### src/rtl/clk_pkg.sv
// Shared definitions for the slow-clock divider/monitor pair: FSM states and
// default clock rates used to derive the expected slow-clock period.
package clk_pkg;

  typedef enum logic [1:0] {
    IDLE = 2'd0,
    ACQ  = 2'd1,
    LOCK = 2'd2
  } state_t;

  localparam int unsigned SYS_CLK_HZ  = 100_000_000;
  localparam int unsigned SLOW_CLK_HZ = 10;

  // Slow-clock period expressed in system clock cycles.
  function automatic int unsigned calc_exp_period(input int unsigned sys_hz,
                                                  input int unsigned slow_hz);
    return sys_hz / slow_hz;
  endfunction

endpackage

### src/rtl/sync_edge_det.sv
// Two-flop synchroniser with registered rising-edge pulse. Defining
// SLOWCLK_FILTER_EN inserts a 3-sample glitch filter ahead of the edge detect.
module sync_edge_det (
  input  logic clk,
  input  logic rst,
  input  logic din,
  output logic tick,
  output logic rise_c
);

  logic s1;
  logic s2;
  logic hist;

`ifdef SLOWCLK_FILTER_EN
  logic h1;
  logic h2;
  logic filt_c;

  // Filtered level follows s2 only once three consecutive samples agree.
  always_comb begin
    filt_c = hist;
    if ((s2 == h1) && (h1 == h2)) begin
      filt_c = s2;
    end
    rise_c = filt_c & ~hist;
  end

  always_ff @(posedge clk) begin
    if (rst) begin
      s1   <= 1'b0;
      s2   <= 1'b0;
      h1   <= 1'b0;
      h2   <= 1'b0;
      hist <= 1'b0;
      tick <= 1'b0;
    end else begin
      s1   <= din;
      s2   <= s1;
      h1   <= s2;
      h2   <= h1;
      hist <= filt_c;
      tick <= rise_c;
    end
  end
`else
  always_comb begin
    rise_c = s2 & ~hist;
  end

  always_ff @(posedge clk) begin
    if (rst) begin
      s1   <= 1'b0;
      s2   <= 1'b0;
      hist <= 1'b0;
      tick <= 1'b0;
    end else begin
      s1   <= din;
      s2   <= s1;
      hist <= s2;
      tick <= rise_c;
    end
  end
`endif

endmodule

### src/rtl/slowclk_monitor.sv
// Slow-clock monitor: TICK per synchronised rising edge, period measurement and
// lock tracking. SLOWCLK_FILTER_EN enables the input glitch filter.
module slowclk_monitor
  import clk_pkg::*;
#(
  parameter int unsigned EXP_PERIOD = calc_exp_period(SYS_CLK_HZ, SLOW_CLK_HZ),
  parameter int unsigned TOL        = 100000,
  parameter int unsigned LOCK_COUNT = 4,
  parameter int unsigned CNT_W      = 24
) (
  input  logic             CLK,
  input  logic             RESET,
  input  logic             SLOWCLK,
  output logic             TICK,
  output logic             LOCKED,
  output logic             LOST,
  output logic [CNT_W-1:0] PERIOD,
  output logic [7:0]       ERR_CNT
);

  localparam int unsigned GOOD_W = $clog2(LOCK_COUNT + 1);
  localparam logic [CNT_W-1:0]  PER_MIN   = CNT_W'(EXP_PERIOD - TOL);
  localparam logic [CNT_W-1:0]  PER_MAX   = CNT_W'(EXP_PERIOD + TOL);
  localparam logic [CNT_W-1:0]  TIMEOUT   = CNT_W'(EXP_PERIOD + TOL + 1);
  localparam logic [GOOD_W-1:0] GOOD_LOCK = GOOD_W'(LOCK_COUNT);

  state_t             state;
  state_t             state_d;
  logic [CNT_W-1:0]   cnt;
  logic [CNT_W-1:0]   cnt_d;
  logic [CNT_W-1:0]   cnt_plus;
  logic [CNT_W-1:0]   period_d;
  logic [GOOD_W-1:0]  good;
  logic [GOOD_W-1:0]  good_d;
  logic [GOOD_W-1:0]  good_inc;
  logic [7:0]         err_d;
  logic               locked_d;
  logic               lost_d;
  logic               rise_c;
  logic               in_tol;
  logic               timeout;
  logic               bad;

  sync_edge_det u_sync (
    .clk    (CLK),
    .rst    (RESET),
    .din    (SLOWCLK),
    .tick   (TICK),
    .rise_c (rise_c)
  );

  // cnt_plus is the elapsed period if an edge lands this cycle.
  always_comb begin
    cnt_plus = (cnt == '1) ? cnt : cnt + CNT_W'(1);
    good_inc = good + GOOD_W'(1);
    in_tol   = (cnt_plus >= PER_MIN) && (cnt_plus <= PER_MAX);
    timeout  = (cnt_plus == TIMEOUT);
  end

  // Next-state, lock tracking and error accounting.
  always_comb begin
    state_d  = state;
    cnt_d    = cnt_plus;
    period_d = PERIOD;
    good_d   = good;
    locked_d = LOCKED;
    lost_d   = 1'b0;
    err_d    = ERR_CNT;
    bad      = 1'b0;

    if (rise_c) begin
      cnt_d    = '0;
      period_d = cnt_plus;
    end

    case (state)
      IDLE: begin
        if (rise_c) begin
          state_d = ACQ;
          good_d  = '0;
        end
      end
      ACQ: begin
        if (rise_c) begin
          if (in_tol) begin
            good_d = good_inc;
            if (good_inc == GOOD_LOCK) begin
              state_d  = LOCK;
              locked_d = 1'b1;
            end
          end else begin
            bad = 1'b1;
          end
        end else if (timeout) begin
          bad   = 1'b1;
          cnt_d = '0;
        end
      end
      LOCK: begin
        if (rise_c) begin
          bad = ~in_tol;
        end else if (timeout) begin
          bad   = 1'b1;
          cnt_d = '0;
        end
      end
      default: begin
        state_d = IDLE;
      end
    endcase

    // Edge-wins priority is implicit: timeout is only considered without an edge.
    if (bad) begin
      good_d = '0;
      err_d  = (ERR_CNT == 8'hFF) ? ERR_CNT : ERR_CNT + 8'd1;
      if (state == LOCK) begin
        state_d  = ACQ;
        locked_d = 1'b0;
        lost_d   = 1'b1;
      end
    end
  end

  always_ff @(posedge CLK) begin
    if (RESET) begin
      state   <= IDLE;
      cnt     <= '0;
      good    <= '0;
      LOCKED  <= 1'b0;
      LOST    <= 1'b0;
      PERIOD  <= '0;
      ERR_CNT <= 8'd0;
    end else begin
      state   <= state_d;
      cnt     <= cnt_d;
      good    <= good_d;
      LOCKED  <= locked_d;
      LOST    <= lost_d;
      PERIOD  <= period_d;
      ERR_CNT <= err_d;
    end
  end

endmodule

### config.mk
export PLATFORM = ihp-sg13g2
export DESIGN_NAME = slowclk_monitor
export DESIGN_NICKNAME = d
export VERILOG_FILES = /design/src/rtl/clk_pkg.sv /design/src/rtl/sync_edge_det.sv /design/src/rtl/slowclk_monitor.sv
export SDC_FILE = /design/constraint.sdc
export NUM_CORES = 1
export LEC_CHECK = 0
export ABC_AREA = 1
export BUFFER_PORTS_ARGS = -buffer_cell sg13g2_buf_4
export CAP_MARGIN = 20
export CORE_ASPECT_RATIO = 1.25
export CORE_MARGIN = 22
export CORE_UTILIZATION = 27
export DETAILED_ROUTE_END_ITERATION = 10
export GPL_ROUTABILITY_DRIVEN = 0
export SLEW_MARGIN = 25
export SYNTH_ARGS = -nofsm -noshare
export SYNTH_HDL_FRONTEND = slang
export SYNTH_SLANG_ARGS = --single-unit
### constraint.sdc
create_clock -name CLK -period 7.15 [get_ports CLK]
set_input_delay 1.0725 -clock CLK [delete_from_list [all_inputs] [get_ports CLK]]
set_output_delay 1.0725 -clock CLK [all_outputs]
set_load 0.01 [all_outputs]
Word-level counts from Yosys, hierarchy flattened:

Index checks and enable logic that the tools add are counted.

* bitwise operators: 5
* equal/unequal tests: 9
* $lt $le $gt $ge: 2
* reduce and logical (&&, ||, !) cells: 8
* $add $sub $neg: 3
* mux-type cells: 28

Operators with widths (count)
* 24-bit 2-to-1 mux: 5
* 24-bit == test (second input constant): 2
* 24-bit by 1-bit adder with 24-bit output (second input constant): 1
* 24-bit greater-or-equal comparator (second input constant): 1
* 24-bit <= comparator (second input constant): 1
* 2-bit 2-to-1 mux: 6
* 1-bit 2-to-1 mux: 11
* 3-bit 2-to-1 mux: 3
* 8-bit by 1-bit adder with 8-bit output (second input constant): 1
* 8-bit == test (second input constant): 1
* 2-bit case mux with 3 select lines: 1
* 3-bit case mux with 2 select lines: 1
* 2-bit OR reduction: 3
* 2-bit by 1-bit inequality test with 1-bit output (second input constant): 2
* 1-bit inverter: 4
* 4-bit AND reduction: 1
* 3-bit by 1-bit adder with 3-bit output (second input constant): 1
* 3-bit == test (second input constant): 1
* 2-bit by 1-bit == test with 1-bit output (second input constant): 1
* 2-bit == test (second input constant): 1
* 2-bit zero test: 1
* 2-bit inequality test (second input constant): 1
* 1-bit case mux with 2 select lines: 1
* 2-bit AND reduction: 1
* 3 further kinds: 3

* logic and storage cells: 66
* output and inout port bits: 35
* bits in registers: 67
* input port bits: 3

Logic depth before layout (Yosys ltp):

Gate-level depths: netlist of the first run.

* depth in word-level cells: 9
* gate-level depth with buffers: 23
* mapped depth without buffers: 22

Cells and area by module:

A second synthesis of the first run with hierarchy kept.

* cell total of the unflattened synthesis: 419
* area, all modules: 6154.4 sq um

By module, submodules not included
* slowclk_monitor: sequential area each 3086.3 sq um, area an instance 5891.4 sq um, cells an instance 408, times used 1
* sync_edge_det: sequential area each 196.0 sq um, area an instance 263.1 sq um, cells an instance 11, times used 1

Least setup slack after synthesis of the first run:

OpenSTA, ideal clock, no wires.

* kind: register to register
* start: reg cnt[0]
* end: reg good[1]
* period minus slack after synthesis: 2.733 ns
* setup time: 0.126 ns
* path buffers: 2
* path slack: 4.417 ns
* data required time: 7.024 ns
* data arrival time: 2.607 ns
* cell stages (with the launch flop): 21
* cell sequence: dfrbpq_1 > nand2_2 > nor3_2 > nand4_1 > nor3_2 > nand4_1 > nor3_2 > nand4_1 > nor3_2 > nand3_1 > buf_4 > buf_8 > o21ai_1 > nor2b_1 > nor2b_1 > nor2b_1 > nor2b_2 > nand3_1 > nand2_2 > a21oi_1 > nor3_2

* longest elaborated chain between the ends: 8
* elaborated cells between the ends (all ways): 16
* those cells by class: add/sub (1); order compare (2); eq/ne (3); mux (6); bitwise (1); reduce/logical (3)

RTL lines
* start: declaration: RTL line slowclk_monitor.sv:29 `logic [CNT_W-1:0] cnt;`
* start signal: assignment: RTL line slowclk_monitor.sv:135 `cnt <= cnt_d;`
* 24-bit by 1-bit adder with 24-bit output or 24-bit == test (tied branches): RTL line slowclk_monitor.sv:54 `cnt_plus = (cnt == '1) ? cnt : cnt + CNT_W'(1);`
* 24-bit 2-to-1 mux (*): RTL line slowclk_monitor.sv:54
* 24-bit greater-or-equal comparator or 24-bit <= comparator (tied branches): RTL line slowclk_monitor.sv:56 `in_tol = (cnt_plus >= PER_MIN) && (cnt_plus <= PER_MAX);`
* 1-bit logical AND: RTL line slowclk_monitor.sv:56
* 1-bit 2-to-1 mux or 1-bit inverter (tied branches): RTL line slowclk_monitor.sv:85, slowclk_monitor.sv:101
* 1-bit 2-to-1 mux (on tied branches): RTL line slowclk_monitor.sv:84, slowclk_monitor.sv:100
* 1-bit case mux with 2 select lines: RTL line slowclk_monitor.sv:76 `case (state)`
* 2-bit OR reduction (no source line)
* end signal: assignment: RTL line slowclk_monitor.sv:136 `good <= good_d;`
* end: declaration: RTL line slowclk_monitor.sv:33 `logic [GOOD_W-1:0] good;`

Every way passes the cells marked *; elsewhere a longest branch is shown, timed or not.
A chain may end at the register's enable or synchronous reset.

Worst setup path in the final report of the first run:

* start: reg cnt[1]
* end: reg ERR_CNT[5]

* longest elaborated chain between the ends: 8
* elaborated cells between the ends (all ways): 14
* those cells by class: add/sub (1); order compare (2); eq/ne (2); mux (6); bitwise (1); reduce/logical (2)

RTL lines
* 24-bit by 1-bit adder with 24-bit output or 24-bit == test (tied branches): RTL line slowclk_monitor.sv:54
* 24-bit 2-to-1 mux (*): RTL line slowclk_monitor.sv:54
* 24-bit greater-or-equal comparator or 24-bit <= comparator (tied branches): RTL line slowclk_monitor.sv:56
* 1-bit logical AND: RTL line slowclk_monitor.sv:56
* 1-bit 2-to-1 mux or 1-bit inverter (tied branches): RTL line slowclk_monitor.sv:85, slowclk_monitor.sv:101
* 1-bit 2-to-1 mux (on tied branches): RTL line slowclk_monitor.sv:84, slowclk_monitor.sv:100
* 1-bit case mux with 2 select lines (*): RTL line slowclk_monitor.sv:76
* 2-bit AND reduction (no source line) (*)
* end signal: assignment: RTL line slowclk_monitor.sv:140 `ERR_CNT <= err_d;`
* end: declaration: RTL line slowclk_monitor.sv:18 `output logic [7:0] ERR_CNT`

Marks and branches as above.

==> results by group, run 1 <==
Die
  • Row count: 44
  • Starting Density: 27.5%
  • Die Height: 213 um
  • Die width: 179 um
  • DIE AREA: 0.0382 sq mm
  • IO Pins: 38
  • Tapcells: 0
  • Core area: 0.0224 sq mm

Worst hold path
  • WHS Endpoint: u_sync.s2
  • WHS Path Cells: 1
  • Worst hold path class: reg2reg
  • Hold path start: u_sync.s1

Run status
  • Failing checks: fanout limit
  • Status: complete, but fails checks

Power and ir drop
  • Combinational share of power: 2.1%
  • Switching portion of total power: 15.1%
  • Peak supply drop: 10.2 mV
  • Int Power: 0.858 mW
  • Leakage: 944 nW
  • Cell Pwr Density: 127 mW/mm^2
  • Net switching power of the design: 0.153 mW
  • Share of total power in the clock network: 47.1%
  • Tot Pwr: 1.01 mW
  • Sequential fraction of design power: 50.7%

Timing
  • Period Utilization, post-route: 52.0%
  • Final-report max-slew violation count: 0
  • Max-fanout violation count: 1
  • Final Hold Viols: 0
  • Final min period: 3.72 ns
  • Slew Limit Headroom: 82.2%
  • Final setup violation count: 0
  • Max Clk Rate: 269 MHz
  • Worst slew pin tran: 0.445 ns
  • RSZ-0062 raised after global routing: no
  • Clock Skew: 0.0124 ns
  • Setup_tns: 0 ns

Setup path
  • Worst R2R Start: cnt[1]
  • Critical path capture point type: register
  • Worst EP arrival: 3.90 ns
  • Critical path buffers and inverters: 1
  • Crit path launch type: register
  • Crit-path max cell delay: 0.41 ns
  • Critical Path RT: 7.33 ns
  • Crit-path max FO: 8
  • Most used cell, CP: nor3_2
  • Reg-to-reg endpoint: ERR_CNT[5]
  • R2R cell count: 19
  • Worst R2R Setup Slack: 3.43 ns
  • Crit path cell chain: nand2_2 > nor3_2 > nand4_1 > nor3_2 > nand4_1 > nor3_2 > nand4_1 > nor3_2 > nand3_1 > buf_1 > o21ai_1 > nand2_1 > nor2_1 > and2_1 > nand2_1 > nand2_1 > nand4_1 > nor2_1 > nor3_2
  • Worst setup path class: reg2reg
  • Crit-path slowest cell: nand4_1
  • CP delay by family, top: simple AND/OR/NAND/NOR gates

Global routing
  • Total track usage: 4.19%
  • Number of global-route vias before repair: 2,864
  • Largest net degree at the start of global routing: 17
  • First-pass GRT wire length: 17,600 um
  • Initial antenna violation count: 0
  • Global-route congestion overflow total: 0

CTS
  • Total CTS buffers: 17
  • CTS tree: done
  • Clock Sinks: 67
  • Setup Buffers After CTS: 0
  • Hold buffer count at cts: 0
  • Root buf cell: buf_8
  • Clock-pin slew on the worst setup and hold paths: 0.03 ns
  • Worst skew pair latency: 0.30 ns
  • Clock Path Buffers: 2
  • H-tree depth: 4
  • # resized after CTS: 0

Final layout
  • Share of layout cells above drive strength 1: 14.3%
  • P&R area growth vs syn: 29.5%
  • Final Core Density: 35.6%
  • Antenna Cells: 0
  • Final net count: 529

Job
  • Maxcap violations: 0

Place
  • Port Buffers: 37
  • Hpwl dp: 8830 um

Drt
  • 1st-pass router iterations: 4
  • Via-to-Cell Ratio: 5.08
  • Wire length per cell: 20.4 um
  • DRC viols: 0
  • Routed wire length: 11,000 um
  • DRT iter0 DRCs: 118
  • ANT nets after route: 0
  • Detailed-route via count: 2,727

Synthesis
  • Register area share after synthesis: 53.2%
  • Post-synth top flop: dfrbpq_1
  • Flops & latches, synth: 67
  • Distinct cells, synth: 28
  • Syn avg cell area: 15.3 sq um
  • Synth warn: 1
  • Synthesized cell area: 0.00617 sq mm
  • Post-Synthesis Cells: 402
[cells by family (layout without fill, tap and decap cells)]
| group | count (synthesis) | count (layout) | share of synthesized area (%) |
|---|---|---|---|
| and+or+nand+nor | 203 | 203 | 28.2 |
| DFF | 67 | 67 | 53.2 |
| AOI/OAI and AO/OA | 58 | 58 | 8.98 |
| buffers and inverters | 58 | 127 | 5.97 |
| xor gates and xnor gates | 15 | 15 | 3.53 |
| other | 1 | 67 | 0.118 |
[power by group through the flow]
stage / Combinational [mW] / Clock (mW) / Sequential (mW)
after CTS: 0.0217 / 0.488 / 0.513
final: 0.0218 / 0.477 / 0.513
after floorplan: 0.0151 / 0 / 0.518
after detailed placement: 0.0216 / 0 / 0.518
after global routing: 0.0251 / 0.505 / 0.513
after global placement: 0.0214 / 0 / 0.518
[worst max path at each step]
stage	endpoint	depth (start not counted)	from	slack [ns]
detailed placement	ERR_CNT[5]	19	cnt[0]	3.41
global placement	ERR_CNT[5]	20	cnt[0]	3.68
floorplan	good[1]	20	cnt[0]	4.42
CTS	ERR_CNT[5]	20	cnt[0]	3.39
global route	ERR_CNT[5]	19	cnt[1]	2.96
finish	ERR_CNT[5]	19	cnt[1]	3.43
[layout make-up]
| cell class | count | area [sq um] |
|---|---|---|
| tie | 67 | 486 |
| timing repair buffer | 50 | 631 |
| clock buffer | 17 | 749 |
| multi-input combinational | 276 | 2510 |
| clock inverter | 13 | 70.8 |
| sequential | 67 | 3280 |
| fill | 1473 | 14400 |
| inverter | 47 | 258 |
[registers in the layout, indices dropped and copies added (netlist names)]
register     flops
state            2
good             3
LOST             1
PERIOD          24
u_sync.tick      1
ERR_CNT          8
u_sync.hist      1
LOCKED           1
u_sync.s1        1
cnt             24
u_sync.s2        1
[metal layers]
| metal | GRT usage, % | wire length, um | vias to the layer above | share of wire (%) |
|---|---|---|---|---|
| Metal1 | - | - | 1533 | - |
| Metal2 | 10.5 | 6020 | 1153 | 55 |
| Metal3 | 6.63 | 4700 | 41 | 43 |
| Metal4 | 0 | 236 | 0 | 2.2 |
| Metal5 | 0 | 0 | - | 0 |
[Yosys cell counts, types with 7 or more instances]
master    instances  area share, %
nor3_2            7            1.9
dfrbpq_1         67             53
nor2_1           53            6.2
nand2b_1          7            1.0
xnor2_1          11            2.6
nand2_1          65            7.7
inv_1            46            4.1
nand3_1          18            2.6
nor2b_1          18            2.6
a21oi_1          21            3.1
buf_1             8           0.94
o21ai_1          30            4.4
nor3_1            7            1.0
nand4_1          11            1.9
[layout by cell type, fill, tap and decap left out, types with 2 or more instances in the layout]
cell type,count
dfrbpq_1,67
tiehi,67
nand2_1,65
inv_1,59
nor2_1,53
buf_4,37
o21ai_1,30
a21oi_1,21
nand3_1,18
nor2b_1,18
buf_16,16
buf_1,13
nand4_1,11
xnor2_1,11
nor3_2,7
nand2b_1,7
nor3_1,7
nand2_2,6
xor2_1,4
a21o_1,4
nor2_2,3
and2_1,3
nand2b_2,3
a21oi_2,2
[metrics by stage]
step | hold slack (ns) | std cells | setup slack, ns | area [sq um]
2_1_floorplan | 0.246 | 468 | 4.42 | 6640
3_3_place_gp | 0.249 | 507 | 3.68 | 7170
3_5_place_dp | 0.252 | 507 | 3.41 | 7170
4_1_cts | 0.261 | 537 | 3.39 | 7990
5_1_grt | 0.264 | 537 | 2.96 | 7990
6_report | 0.258 | 537 | 3.43 | 7990
Note: power is estimated with default switching activity, not from simulation.
==> run 2: changes to the inputs <==
- clock period: 7.15 -> 3.1 ns (I/O delays scaled with it)
==> results by group, run 2 (synthesis results as in run 1) <==
Timing
  • Clock Skew: 0.00636 ns
  • Final Hold Viols: 0
  • Final setup violation count: 0
  • Period Utilization, post-route: 91.3%
  • Max-fanout violation count: 1
  • Max Clk Rate: 353 MHz
  • Final-report max-slew violation count: 0
  • Final worst setup slack: 0.270 ns
  • Final min period: 2.83 ns
  • Worst slew pin tran: 0.352 ns
  • Slew Limit Headroom: 85.9%

Drt
  • Via-to-Cell Ratio: 5.14
  • Detailed-route via count: 2,828
  • 1st-pass router iterations: 4
  • Wire length per cell: 20.7 um
  • DRT iter0 DRCs: 104
  • Routed wire length: 11,400 um
  • ANT nets after route: 0
  • DRC viols: 0

Worst hold path
  • WHS Path Cells: 1
  • Hold path start: u_sync.s1
  • Worst hold path class: reg2reg
  • WHS Endpoint: u_sync.s2

Setup path
  • Critical Path RT: 3.26 ns
  • Critical path capture point type: register
  • Worst EP arrival: 2.99 ns
  • Reg-to-reg endpoint: good[0]
  • Crit path launch type: register
  • Crit-path max cell delay: 0.21 ns
  • Worst setup path class: reg2reg
  • R2R cell count: 18
  • Crit path cell chain: nand2_2 > nor3_2 > nand4_1 > nor3_2 > nand4_1 > nor3_2 > nand4_1 > nor3_2 > buf_2 > nand3_1 > a21oi_2 > nand3_1 > nor3_1 > nor2b_2 > nand3_1 > nand2_2 > nand3_1 > a21oi_1
  • Crit-path max FO: 7
  • Worst R2R Start: cnt[0]
  • Crit-path slowest cell: nand4_1
  • Worst R2R Setup Slack: 0.27 ns

Die
  • Core area: 0.0224 sq mm
  • DIE AREA: 0.0382 sq mm
  • Row count: 44
  • Die Height: 213 um
  • Starting Density: 27.5%
  • Die width: 179 um
  • Tapcells: 0
  • IO Pins: 38

Place
  • Port Buffers: 37
  • Dpl cells: 518
  • Hpwl dp: 8940 um
  • Worst slack, placed: 0.185 ns

Global routing
  • First-pass GRT wire length: 18,100 um
  • Total track usage: 4.30%
  • Number of global-route vias before repair: 2,907
  • Largest net degree at the start of global routing: 17
  • Global-route congestion overflow total: 0
  • Initial antenna violation count: 0

CTS
  • Clock-pin slew on the worst setup and hold paths: 0.03 ns
  • Clock Sinks: 67
  • CTS tree: done
  • Worst skew pair latency: 0.30 ns
  • Clock Path Buffers: 2
  • Total CTS buffers: 17
  • Root buf cell: buf_8
  • Hold buffer count at cts: 0
  • H-tree depth: 4

Final layout
  • Final net count: 542
  • Share of layout cells above drive strength 1: 15.1%
  • Fill cells: 1,451
  • FF/Latch Area: 0.00328 sq mm
  • Antenna Cells: 0
  • Area of the multi-input gates: 0.00251 sq mm
  • Fin cells: 550
  • Top flop regs: PERIOD (24), cnt (24), ERR_CNT (8)
  • Most frequent cells in the layout: 67 x dfrbpq_1, 67 x tiehi, 65 x nand2_1
  • Final Core Density: 36.1%
  • P&R area growth vs syn: 31.4%

Job
  • Maxcap violations: 0

Power and ir drop
  • Cell Pwr Density: 289 mW/mm^2
  • Leakage: 942 nW
  • Peak supply drop: 8.49 mV
  • Tot Pwr: 2.34 mW

Run status
  • Status: complete, but fails checks
  • Failing checks: fanout limit
-- run 2: cell types whose count changed in the layout (fill, tap and decap cells not counted), sizes merged --
cell	delta
buf	+13
-- run 2: final cells by class --
type | instances | share of cell area (%)
Timing Repair Buffer | 63 | 9.14
Sequential cell | 67 | 40.5
Tie cell | 67 | 6.00
Clock inverter | 13 | 0.874
Inverter | 47 | 3.18
Multi-Input combinational cell | 276 | 31.0
Clock buffer | 17 | 9.25
-- run 2: power by group --
part           internal [mW]  switching (mW)
combinational         0.0145          0.0363
clock                  0.784           0.320
sequential              1.18         0.00332
-- run 2: worst max-delay path by stage --
stage                 from    endpoint  slack [ns]
finish              cnt[0]     good[0]        0.27
global route        cnt[0]  ERR_CNT[3]       -0.02
CTS                 cnt[0]     good[1]        0.17
detailed placement  cnt[0]     good[1]        0.19
global placement    cnt[0]     good[0]        0.33
floorplan           cnt[0]     good[1]        0.37
-- run 2: critical path: cells and delay by family, from the launching register on --
family	cells	cell delay [ns]
DFF	1	0.20
AOI/OAI and AO/OA	2	0.22
buffers and inverters	1	0.15
and+or+nand+nor	15	2.12
-- run 2: through the flow --
step	area [sq um]	setup TNS [ns]	hold WS (ns)
detailed placement	7250	0	0.252
CTS	8070	0	0.262
finish	8100	0	0.259
global placement	7250	0	0.249
floorplan	6640	0	0.246
global route	8100	-0.0305	0.265
-- run 2: routing by layer --
metal   wire [um]  part of all wire (%)  GRT usage (%)
Metal4        115                   1.0              0
Metal2       6450                    57           11.1
Metal5          0                     0              0
Metal3       4800                    42           6.60
-- run 2: repair_timing --
action / in CTS / in global routing
setup endpoints to repair: 0 / 13
gates resized for setup: 0 / 2
hold endpoints to repair: 0 / 0
setup buffers: 0 / 2
